$ cat config.mk
export PLATFORM = asap7
export DESIGN_NAME = l2h_sync_capture
export DESIGN_NICKNAME = d
export VERILOG_FILES = /design/src/rtl/l2h_pkg.sv /design/src/rtl/l2h_sync_fifo.sv /design/src/rtl/l2h_sync_capture.sv
export SDC_FILE = /design/constraint.sdc
export NUM_CORES = 1
export LEC_CHECK = 0
export BUFFER_PORTS_ARGS = -buffer_cell BUFx3_ASAP7_75t_R
export CORE_ASPECT_RATIO = 1.75
export CORE_UTILIZATION = 53
export CORNER = WC
export DETAILED_ROUTE_END_ITERATION = 12
export PLACE_DENSITY = 0.81
export SLEW_MARGIN = 20
export SYNTH_ARGS = -nofsm -noshare
export SYNTH_HDL_FRONTEND = slang
export SYNTH_SLANG_ARGS = --single-unit
$ cat constraint.sdc
# times in ps, capacitances in fF
create_clock -name rclk -period 370 [get_ports rclk]
set_clock_uncertainty 15 [all_clocks]
set_input_delay 55.5 -clock rclk [delete_from_list [all_inputs] [get_ports rclk]]
set_output_delay 55.5 -clock rclk [all_outputs]
set_load 2 [all_outputs]
$ cat src/rtl/l2h_pkg.sv
// Shared constants and width helpers for the slow-to-fast capture block.
package l2h_pkg;

  localparam int EDGE_RISE = 0;
  localparam int EDGE_FALL = 1;
  localparam int EDGE_BOTH = 2;

  function automatic int ptr_w(input int depth);
    return $clog2(depth);
  endfunction

  function automatic int lvl_w(input int depth);
    return $clog2(depth + 1);
  endfunction

endpackage

$ cat src/rtl/l2h_sync_fifo.sv
// Show-ahead FIFO: head word visible on rdata whenever valid, pop on pop_req & valid.
module l2h_sync_fifo
  import l2h_pkg::*;
#(
  parameter int DW    = 8,
  parameter int DEPTH = 4
) (
  input  logic                      clk,
  input  logic                      rst,
  input  logic                      push,
  input  logic [DW-1:0]             wdata,
  input  logic                      pop_req,
  output logic [DW-1:0]             rdata,
  output logic                      valid,
  output logic                      drop,
  output logic [lvl_w(DEPTH)-1:0]   level
);

  localparam int PW = ptr_w(DEPTH);
  localparam int LW = lvl_w(DEPTH);

  logic [PW-1:0] wr_ptr_q, wr_ptr_d;
  logic [PW-1:0] rd_ptr_q, rd_ptr_d;
  logic [LW-1:0] level_q, level_d;
  logic [DW-1:0] mem_q [DEPTH];
  logic          pop, full, push_ok;

  always_comb begin
    valid    = (level_q != '0);
    pop      = valid & pop_req;
    full     = (level_q == LW'(DEPTH));
    // A pop on the same edge frees the slot, so a full FIFO still accepts the push.
    push_ok  = push & (~full | pop);
    drop     = push & full & ~pop;
    wr_ptr_d = wr_ptr_q;
    rd_ptr_d = rd_ptr_q;
    level_d  = level_q;
    if (push_ok) wr_ptr_d = wr_ptr_q + 1'b1;
    if (pop)     rd_ptr_d = rd_ptr_q + 1'b1;
    if (push_ok && !pop)      level_d = level_q + 1'b1;
    else if (pop && !push_ok) level_d = level_q - 1'b1;
    rdata    = valid ? mem_q[rd_ptr_q] : '0;
  end

  // NOTE: the storage array has no reset; pointers and level are reset and rdata is gated by valid, so stale contents are never visible.
  always_ff @(posedge clk) begin
    if (push_ok) mem_q[wr_ptr_q] <= wdata;
  end

  // NOTE: sequential state always uses non-blocking assignments so every flop samples pre-edge values.
  always_ff @(posedge clk or posedge rst) begin
    if (rst) begin
      wr_ptr_q <= '0;
      rd_ptr_q <= '0;
      level_q  <= '0;
    end else begin
      wr_ptr_q <= wr_ptr_d;
      rd_ptr_q <= rd_ptr_d;
      level_q  <= level_d;
    end
  end

  assign level = level_q;

endmodule

$ cat src/rtl/l2h_sync_capture.sv
// Samples slow wclk in the rclk domain, detects the selected edge and captures din into a FIFO.
module l2h_sync_capture
  import l2h_pkg::*;
#(
  parameter int DW          = 8,
  parameter int SYNC_STAGES = 2,
  parameter int EDGE_MODE   = 0,
  parameter int DEPTH       = 4
) (
  input  logic                    rclk,
  input  logic                    rst,
  input  logic                    wclk,
  input  logic [DW-1:0]           din,
  input  logic                    en,
  output logic [DW-1:0]           dout,
  output logic                    dout_valid,
  input  logic                    dout_ready,
  output logic                    pe,
  output logic [lvl_w(DEPTH)-1:0] level,
  output logic                    overrun,
  input  logic                    ovr_clr
);

  localparam int AW = $clog2(SYNC_STAGES + 2);

  logic [SYNC_STAGES-1:0] sync_q, sync_d;
  logic                   prev_q, prev_d;
  logic [AW-1:0]          arm_q, arm_d;
  logic [DW-1:0]          din_q, din_d;
  logic                   pe_q, pe_d;
  logic                   ovr_q, ovr_d;
  logic                   s_last, armed, edge_det, push, fifo_drop;

  // NOTE: every signal written here gets a default first, so no path can infer a latch.
  always_comb begin
    sync_d   = {sync_q[SYNC_STAGES-2:0], wclk};
    s_last   = sync_q[SYNC_STAGES-1];
    prev_d   = s_last;
    din_d    = din;
    armed    = (arm_q == AW'(SYNC_STAGES + 1));
    arm_d    = armed ? arm_q : arm_q + 1'b1;
    edge_det = s_last & ~prev_q;
    if (EDGE_MODE == EDGE_FALL)      edge_det = ~s_last & prev_q;
    else if (EDGE_MODE == EDGE_BOTH) edge_det = s_last ^ prev_q;
    // Edges seen while the chain is still filling after reset are ignored.
    push     = armed & edge_det & en;
    pe_d     = push;
    ovr_d    = ovr_q;
    if (fifo_drop)    ovr_d = 1'b1;
    else if (ovr_clr) ovr_d = 1'b0;
  end

  always_ff @(posedge rclk or posedge rst) begin
    if (rst) begin
      sync_q <= '0;
      prev_q <= 1'b0;
      arm_q  <= '0;
      din_q  <= '0;
      pe_q   <= 1'b0;
      ovr_q  <= 1'b0;
    end else begin
      sync_q <= sync_d;
      prev_q <= prev_d;
      arm_q  <= arm_d;
      din_q  <= din_d;
      pe_q   <= pe_d;
      ovr_q  <= ovr_d;
    end
  end

  l2h_sync_fifo #(
    .DW    (DW),
    .DEPTH (DEPTH)
  ) u_fifo (
    .clk     (rclk),
    .rst     (rst),
    .push    (push),
    .wdata   (din_q),
    .pop_req (dout_ready),
    .rdata   (dout),
    .valid   (dout_valid),
    .drop    (fifo_drop),
    .level   (level)
  );

  assign pe      = pe_q;
  assign overrun = ovr_q;

endmodule

==> qor.csv, run 1 <==
metric;value;unit
status;complete, but fails checks;
violations;negative setup slack;
synth_most_common_cell;NAND2x1;
syn2layout_area_growth;37.8;%
m4WireLength;55;um
root_buffer;BUFx2;
yosys.area.top_type;DFFHQNx1;
path_buf_inv;2;
fmax;2110;MHz
grt_pass1_wl;1.16;mm
syn-instance-count;243;
critical-path-slowest-cell;DFFASRHQNx1;
netlist_area;35.2;um^2
globalRoute.totalOverflow;0;
path_class;flop to output pin;
cts_tree;done;
viasPerCell;5.88;
seq_area_frac_synth;50.1;%
reg2reg_slack;-53;ps
coreArea;64.3;um^2
cp.required;300;ps
htree_levels;2;
hold_viol_final;0;
firstDrtPassIters;3;
maxSlewHeadroom;53.4;%
vias;2592;
period_share;128;%
io_pins;28;
period_needed;473;ps
final_net_count;376;
cp_slowest_stage_delay;110;ps
setup_violations;49;
cp_max_fo;28;
drv_slew;0;
grt_pass1_vias;2524;
remaining_drc_errors;0;
die_area;104;um^2
yosys-top-cells-area;DFFHQNx1 26%, DFFASRHQNx1 24%, NAND2x1 8.9%;
wl_m3;443;um
yosys_warnings;1;
hold_path_class;primary input to flop;
post_layout_nonfiller_instances;441;
critical_path_arrival;403;ps
clkTransAtPathRegs;75;ps
fin_ws;-103;ps
post_drt_wl_per_cell;1.70;um
worst_pin_slew;149;ps
final_util;75.6;%
n_antenna_cell;0;
synthTopCellsByCount;36 x NAND2x1, 32 x DFFHQNx1, 31 x INVx1, 26 x OA21x2, 22 x DFFASRHQNx1;
avgSynthCellArea;0.145;um^2
synth_top_flop_cell;DFFHQNx1;
pwr_density_cell;10800;nW/um^2
clk_latency;91;ps
pre_cts_ws;-30.7;ps
fillers;293;
cp_top_family;flip-flops;
cp-end-kind;output pin;
placedCellCount;383;
max_cap_viol_count;0;
clockBufferDepth;2;
multi_input_area;15.4;um^2
clock_sinks;54;
numCtsBuffers;5;
synth_top_area_share;26.5;%
async_flop_share;40.7;%
dp_hpwl;441;um
rsz0062_at_grt;yes;
ir_drop;2920;uV
power.leakage;645;nW
start_util;54.8;%
fp-row-count;39;
finalWeightedCongestion;0.535;
synth_cell_type_count;28;
startpoint_type;flop;
fp.dieW;8.16;um
synth_seq_cells;54;
wl;750;um
seqCellArea;17.7;um^2
cp_cell_sequence;BUFx10 -> NAND2x1 -> OA211x2 -> OA21x2 -> BUFx3;
track_usage;8.91;%
layout-drive-gt1-share;52.9;%
grt_max_degree;29;
ant_nets;0;
die_height;12.8;um
wl_m2;224;um
io_buffers;27;
drtIter0Drc;15;
-- per-stage QoR --
stage | TNS (ps) | area, um^2 | hold WS [ps] | power, W
floorplan | -1208 | 36.3 | 21.6 | 0.000395
global placement | -617 | 41.8 | 45.1 | 0.000431
detailed placement | -873 | 41.8 | 45.2 | 0.000434
CTS | -1903 | 47.7 | 11.0 | 0.000518
global route | -2750 | 48.6 | -1.25 | 0.000541
finish | -2412 | 48.6 | 6.95 | 0.000523
-- tightest hold or removal path: cells and delay by family --
| family | cells | cell delay, ps |
|---|---|---|
| compound gates | 1 | 13 |
| buf+inv | 2 | 50 |
| simple gates | 1 | 32 |
-- final timing paths --
kind,start,endpoint,depth (start not counted)
worst min-delay path,dout_ready,overrun,4
worst max-delay path,u_fifo.rd_ptr_q[0],dout[4],5
min in group asynchronous,rst,din_q[5],4
max in group asynchronous,rst,din_q[7],4
worst max register to register,u_fifo.level[1],u_fifo.mem_q[2][7],7
worst min register to register,sync_q[0],sync_q[1],1
-- final cells by class --
class / count / area share [%]
sequential: 54 / 36.4
multi-input combinational: 141 / 31.6
clock buffer: 8 / 1.59
inverter: 34 / 3.54
tie: 22 / 1.98
tap: 78 / 4.68
timing repair buffer: 104 / 20.2
-- cell families after synthesis --
kind of cell           count (synthesis)  share of synthesized area, %
AND/OR/NAND/NOR                       74                          19.0
AO/OA/AOI/OAI                         64                          20.2
buffers and inverters                 47                          9.18
XOR/XNOR                               3                          1.37
other                                  1                         0.124
flip-flops                            54                          50.1
-- flip-flops by register name (all words and copies together), names as in the netlist, 2 cells and up --
| register | flops |
|---|---|
| u_fifo.wr_ptr_q | 2 |
| sync_q | 2 |
| u_fifo.level | 3 |
| arm_q | 2 |
| u_fifo.rd_ptr_q | 2 |
| u_fifo.mem_q | 32 |
| din_q | 8 |
-- placed cells by master, fill, tap and decap left out, drive strengths merged, types with 2 or more instances in the layout --
master / netlist / final
XNOR2: 3 / 3
TIEHI: 1 / 22
OR3: 3 / 3
OR4: 2 / 2
AND2: 17 / 17
AND4: 6 / 6
INV: 34 / 34
AND3: 5 / 5
NOR2: 4 / 4
BUF: 13 / 112
DFFHQN: 32 / 32
DFFASRHQN: 22 / 22
AOI21: 18 / 18
OA21: 26 / 26
NAND2: 36 / 36
OA211: 16 / 16
-- report_power, final --
part           total [W]  leakage, nW  internal, W  switching (W)
Combinational   0.000219          477     0.000123      0.0000954
Sequential      0.000236          157     0.000208      0.0000279
Clock          0.0000678         11.8    0.0000257      0.0000422
Total           0.000523          645     0.000357       0.000165
-- metal layers --
metal,vias to the layer above,GRT usage [%],part of all wire [%]
M7,-,0,0
M6,0,0,0
M5,0,3.56,3.5
M4,22,2.34,7.3
M3,131,21.3,59
M2,1431,15.9,30
M1,1008,-,-
-- timing repair --
item	CTS	global route
endpoints found under the setup margin	47	51
pin swaps	14	7
gates resized for setup	48	17
setup buffers	12	9
hold buffers	31	1
gates cloned	3	0
endpoints found under the hold margin	16	1
Note: power is estimated with default switching activity, not from simulation.
==> inputs of run 2 (changes only) <==
--- a/config.mk
+++ b/config.mk
@@ -10,6 +10,7 @@
 export CORE_UTILIZATION = 53
 export CORNER = WC
 export DETAILED_ROUTE_END_ITERATION = 12
+export HOLD_SLACK_MARGIN = 15.0
 export PLACE_DENSITY = 0.81
 export SLEW_MARGIN = 20
 export SYNTH_ARGS = -nofsm -noshare
==> run 2 against run 1 <==
  * The run still ends with negative setup slack unresolved
  * Clock power shrank 1%
  * Via count up 2.0%
  * Power fell by 0.17%
  * Largest cell class unchanged
==> qor.csv, run 2 (synthesis gave the netlist of run 1 again) <==
metric;value;unit;change
startpoint_type;flop;;unchanged
clk_latency;90;ps;was 91 ps
path_depth;5;;unchanged
clock_sinks;54;;unchanged
syn2layout_area_growth;39.9;%;was 37.8%
layout_common_cells;69 x BUFx2, 33 x NAND2x1, 32 x DFFHQNx1;;was 57 x BUFx2, 33 x NAND2x1, 32 x DFFHQNx1
grt_max_degree;29;;unchanged
globalRoute.totalOverflow;0;;unchanged
grt_pass1_wl;1.19;mm;was 1.16 mm
n_antenna_cell;0;;unchanged
die_height;12.8;um;unchanged
grt_pass1_vias;2570;;was 2524
seqPwrFrac;45.1;%;about the same
power.leakage;652;nW;was 645 nW
status;complete, but fails checks;;unchanged
r2r_end;u_fifo.mem_q[3][4];;was u_fifo.mem_q[2][7]
pre_cts_ws;-30.7;ps;unchanged
r2r_start;arm_q[0];;was u_fifo.level[1]
clockBufferDepth;2;;unchanged
dp_hpwl;441;um;unchanged
path_class;flop to output pin;;unchanged
ant_nets;0;;unchanged
multi_input_area;15.1;um^2;was 15.4 um^2
reg2reg_slack;-52;ps;was -53 ps
start_util;54.8;%;unchanged
io_pins;28;;unchanged
worst_pin_slew;154;ps;was 149 ps
rsz0062_at_grt;yes;;unchanged
worstRegToRegCells;6;;was 7
p_sw;0.000164;W;was 0.000165 W
layout_commonest_cell;BUFx2;;unchanged
vias;2645;;was 2592
wl_m2;222;um;was 224 um
fmax;2130;MHz;was 2110 MHz
post_drt_wl_per_cell;1.66;um;was 1.70 um
maxSlewHeadroom;51.9;%;was 53.4%
power.share.clock;12.8;%;was 13.0%
final_util;76.7;%;was 75.6%
wl;753;um;was 750 um
layout-drive-gt1-share;54.5;%;was 52.9%
drtIter0Drc;38;;was 15
fillers;270;;was 293
sw_frac_of_total;31.3;%;was 31.6%
final_net_count;389;;was 376
firstDrtPassIters;3;;unchanged
pwr_density_cell;10600;nW/um^2;was 10800 nW/um^2
cp_cell_sequence;BUFx10 -> NAND2x1 -> OA211x2 -> OA21x2 -> BUFx3;;unchanged
htree_levels;2;;unchanged
finalWeightedCongestion;0.535;;unchanged
cp_slowest_stage_delay;109;ps;was 110 ps
numCtsBuffers;5;;unchanged
top_register;u_fifo.mem_q;;unchanged
fp-row-count;39;;unchanged
coreArea;64.3;um^2;unchanged
setup_violations;47;;was 49
setup.worst_path.start;u_fifo.rd_ptr_q[0];;unchanged
cp.required;300;ps;about the same
cp-end-kind;output pin;;unchanged
crit_end;dout[4];;unchanged
max_cap_viol_count;0;;unchanged
path_buf_inv;2;;unchanged
critical_path_arrival;399;ps;was 403 ps
m4WireLength;57;um;was 55 um
period_needed;470;ps;was 473 ps
wl_m3;437;um;was 443 um
drv_slew;0;;unchanged
io_buffers;27;;unchanged
period_share;127;%;was 128%
fin_ws;-99.6;ps;was -103 ps
cp_max_fo;28;;unchanged
die_area;104;um^2;unchanged
violations;negative setup slack;;unchanged
viasPerCell;5.83;;was 5.88
largest_register_ffs;32;;unchanged
ir_drop;3100;uV;was 2920 uV
hold_path_class;primary input to asynchronous set/reset pin;;was primary input to flop
remaining_drc_errors;0;;unchanged
p_int;0.000358;W;was 0.000357 W
cts_tree;done;;unchanged
comb_power_share;42.1;%;was 41.9%
power.total;0.000522;W;was 0.000523 W
hold_viol_final;0;;unchanged
fp.dieW;8.16;um;unchanged
clkTransAtPathRegs;73;ps;was 75 ps
cp_top_family;flip-flops;;unchanged
critical-path-slowest-cell;DFFASRHQNx1;;unchanged
root_buffer;BUFx2;;unchanged
track_usage;9.09;%;was 8.91%
seqCellArea;17.7;um^2;unchanged
## run 2: cell count changes in the layout (fill, tap and decap cells not counted)
cell,delta
AND2x2,+4
AND2x4,-4
BUFx2,+12
BUFx3,+1
## run 2: what timing repair did
item	in CTS	in global routing
gates resized for setup	48	14
hold buffers	39	4
hold endpoints to repair	33	3
setup buffers	12	12
cloned	3	0
endpoints found under the setup margin	47	51
pin swaps	14	10
## run 2: worst min-delay path by stage
stage | endpoint | from | slack [ps]
6_report | din_q[2] | rst | 22
5_1_grt | din_q[2] | rst | 20
4_1_cts | din_q[6] | din[6] | 15
3_5_place_dp | din_q[0] | din[0] | 45
3_3_place_gp | din_q[5] | din[5] | 45
2_1_floorplan | din_q[0] | din[0] | 22
## run 2: power by group through the flow
stage	Sequential, W	Clock (W)	Combinational, W
floorplan	0.000241	0	0.000155
global placement	0.000241	0	0.000190
detailed placement	0.000242	0	0.000192
CTS	0.000236	0.0000665	0.000217
global route	0.000239	0.0000716	0.000231
finish	0.000236	0.0000670	0.000220
## run 2: final cells by class
type | count | share of cell area, %
well taps | 78 | 4.61
repair buffers | 117 | 21.8
flip-flops and latches | 54 | 35.8
inverters | 34 | 3.49
clock buffers | 8 | 1.57
multi-input cells | 141 | 30.7
tie cells | 22 | 1.95
## run 2: per-layer routing
| layer | vias up | part of all wire [%] | track usage [%] |
|---|---|---|---|
| M6 | 0 | 0 | 0 |
| M3 | 147 | 58 | 22.0 |
| M2 | 1434 | 29 | 16.2 |
| M7 | - | 0 | 0 |
| M1 | 1034 | - | - |
| M4 | 30 | 7.6 | 2.26 |
| M5 | 0 | 4.8 | 3.31 |
## run 2: metrics by stage
step | cells | TNS [ps] | area [um^2] | hold WS, ps
global placement | 383 | -617 | 41.8 | 45.1
floorplan | 264 | -1208 | 36.3 | 21.6
CTS | 445 | -1903 | 48.3 | 15.3
finish | 454 | -2311 | 49.3 | 21.6
detailed placement | 383 | -873 | 41.8 | 45.2
global route | 454 | -2811 | 49.3 | 20.1
## run 2: worst reg2reg max path, stage by stage, from the launching register on
cell and delay (ps):
DFFASRHQNx1 108, OR5x1 83, BUFx6f 40, INVx11 18
AND4x2 68, BUFx6f 38, OA21x2 33
==> inputs of run 3 (changes only) <==
--- a/config.mk
+++ b/config.mk
@@ -11,7 +11,7 @@
 export CORNER = WC
 export DETAILED_ROUTE_END_ITERATION = 12
 export HOLD_SLACK_MARGIN = 15.0
-export PLACE_DENSITY = 0.81
+export PLACE_DENSITY = 0.84
 export SLEW_MARGIN = 20
 export SYNTH_ARGS = -nofsm -noshare
 export SYNTH_HDL_FRONTEND = slang
==> run 3 against run 2 <==
  * The flow still finishes with violations (negative setup slack)
  * Combinational power about the same
  * Die area unchanged
  * Count of clock-buffer cells in the layout decreased by 1
  * Global-route usage shrank 0.32 points
  * Non-clock buffer count is 7 higher
  * Critical path depth stayed put
  * Utilization grew 0.98 points
  * Sequential power about the same
  * Worst setup slack better by 5.2 ps
  * Critical path type unchanged
  * Critical endpoint unchanged
  * Highest routed layer unchanged
==> qor.csv, run 3 (synthesis gave the netlist of run 1 again) <==
metric;value;unit;change
critical_path_arrival;394;ps;was 399 ps
io_pins;28;;unchanged
start_util;54.8;%;unchanged
cp_max_fo;20;;was 28
top_register;u_fifo.mem_q;;unchanged
track_usage;8.76;%;was 9.09%
globalRoute.totalOverflow;0;;unchanged
whs;17.1;ps;was 21.6 ps
worst_pin_slew;149;ps;was 154 ps
die_area;104;um^2;unchanged
fmax;2150;MHz;was 2130 MHz
finish.instance_area;49.9;um^2;was 49.3 um^2
rsz0062_at_grt;yes;;unchanged
layout-drive-gt1-share;55.4;%;was 54.5%
drv_slew;0;;unchanged
finalWeightedCongestion;0.545;;was 0.535
clk_latency;90;ps;about the same
n_antenna_cell;0;;unchanged
setup_violations;50;;was 47
wl;736;um;was 753 um
grt_pass1_wl;1.17;mm;was 1.19 mm
ir_drop;2870;uV;was 3100 uV
syn2layout_area_growth;41.7;%;was 39.9%
viasPerCell;5.75;;was 5.83
grt_max_degree;23;;was 29
placed_area;41.8;um^2;about the same
remaining_drc_errors;0;;unchanged
maxSlewHeadroom;53.5;%;was 51.9%
cp-end-kind;output pin;;unchanged
firstDrtPassIters;4;;was 3
period_needed;464;ps;was 470 ps
placedCellCount;382;;was 383
dp_hpwl;436;um;was 441 um
final_util;77.7;%;was 76.7%
fp-row-count;39;;unchanged
cts_tree;done;;unchanged
clkTransAtPathRegs;77;ps;was 73 ps
fp.dieW;8.16;um;unchanged
numCtsBuffers;5;;unchanged
startpoint_type;flop;;unchanged
violations;negative setup slack;;unchanged
die_height;12.8;um;unchanged
drtIter0Drc;39;;was 38
fin_ws;-94.4;ps;was -99.6 ps
fillers;238;;was 270
grt_pass1_vias;2562;;was 2570
vias;2650;;was 2645
final_net_count;396;;was 389
layout_common_cells;71 x BUFx2, 32 x NAND2x1, 32 x DFFHQNx1;;was 69 x BUFx2, 33 x NAND2x1, 32 x DFFHQNx1
post_layout_nonfiller_instances;461;;was 454
pwr_density_cell;10400;nW/um^2;was 10600 nW/um^2
critical-path-slowest-cell;DFFASRHQNx1;;unchanged
period_share;126;%;was 127%
layout_commonest_cell;BUFx2;;unchanged
cp.required;300;ps;about the same
post_drt_wl_per_cell;1.60;um;was 1.66 um
path_class;flop to output pin;;unchanged
coreArea;64.3;um^2;unchanged
largest_register_ffs;32;;unchanged
status;complete, but fails checks;;unchanged
htree_levels;2;;unchanged
hold_viol_final;0;;unchanged
hold_path_class;primary input to asynchronous set/reset pin;;unchanged
clock_sinks;54;;unchanged
max_cap_viol_count;0;;unchanged
root_buffer;BUFx2;;unchanged
power.leakage;666;nW;was 652 nW
cp_slowest_stage_delay;113;ps;was 109 ps
cp_cell_sequence;BUFx6f -> NAND2x1 -> OA211x2 -> OA21x2 -> BUFx3;;was BUFx10 -> NAND2x1 -> OA211x2 -> OA21x2 -> BUFx3
ant_nets;0;;unchanged
io_buffers;27;;unchanged
clockBufferDepth;2;;unchanged
run 3: cell types whose count changed in the layout (fill, tap and decap cells not counted), moves of 2 or more:
cell,change
BUFx2,+2
BUFx6f,+4
INVx2,-2
BUFx3,+2
INVx3,+2
AND2x2,+2
AND2x4,-2
run 3: report_power, final:
part | switching [W] | internal [W]
clock | 0.0000419 | 0.0000229
sequential | 0.0000279 | 0.000208
combinational | 0.0000945 | 0.000126
total | 0.000164 | 0.000357
run 3: worst paths after layout:
check,startpoint,endpoint,slack (ps),cells past startpoint
min in group rclk,wclk,sync_q[0],37,5
worst max register to register,u_fifo.level[2],u_fifo.mem_q[0][7],-67,7
worst max-delay path,u_fifo.rd_ptr_q[0],dout[4],-94,5
max in group asynchronous,rst,u_fifo.rd_ptr_q[1],272,4
worst min register to register,sync_q[0],sync_q[1],53,1
worst min-delay path,rst,sync_q[0],17,4
run 3: metal layers:
metal | share of wire, % | vias to the layer above | wire length, um | GRT usage, %
M1 | - | 1048 | - | -
M2 | 31 | 1446 | 228 | 15.7
M3 | 59 | 138 | 436 | 21.7
M4 | 7.6 | 18 | 56 | 2.26
M5 | 2.0 | 0 | 15 | 2.34
M6 | 0 | 0 | 0 | 0
M7 | 0 | - | 0 | 0
run 3: per-stage QoR:
stage,TNS [ps],setup slack (ps),power [W]
3_3_place_gp,-625,-22.6,0.000429
2_1_floorplan,-1208,-47.0,0.000395
3_5_place_dp,-812,-29.2,0.000433
5_1_grt,-3491,-110,0.000539
6_report,-2956,-94.4,0.000521
4_1_cts,-2207,-92.5,0.000509
run 3: repair_timing:
action / 4_1_cts / 5_1_grt
pin swaps: 25 / 9
cloned: 3 / 1
setup buffers: 16 / 12
endpoints found under the setup margin: 47 / 50
gates resized for setup: 47 / 24
hold endpoints to repair: 33 / 2
hold buffers: 40 / 2
run 3: area by class of cell:
| type | instances | area [um^2] | share of cell area [%] |
|---|---|---|---|
| well taps | 78 | 2.27 | 4.56 |
| multi-input cells | 141 | 15.1 | 30.2 |
| clock buffers | 7 | 0.642 | 1.29 |
| flip-flops and latches | 54 | 17.7 | 35.4 |
| inverters | 34 | 1.72 | 3.45 |
| tie cells | 22 | 0.962 | 1.93 |
| repair buffers | 124 | 11.5 | 23.0 |
| clock inverters | 1 | 0.0729 | 0.146 |
run 3: critical path, delay by kind of cell (launching register included):
family	cells	cell delay (ps)
flops	1	113
compound gates	2	91
simple gates	1	18
buf+inv	2	79
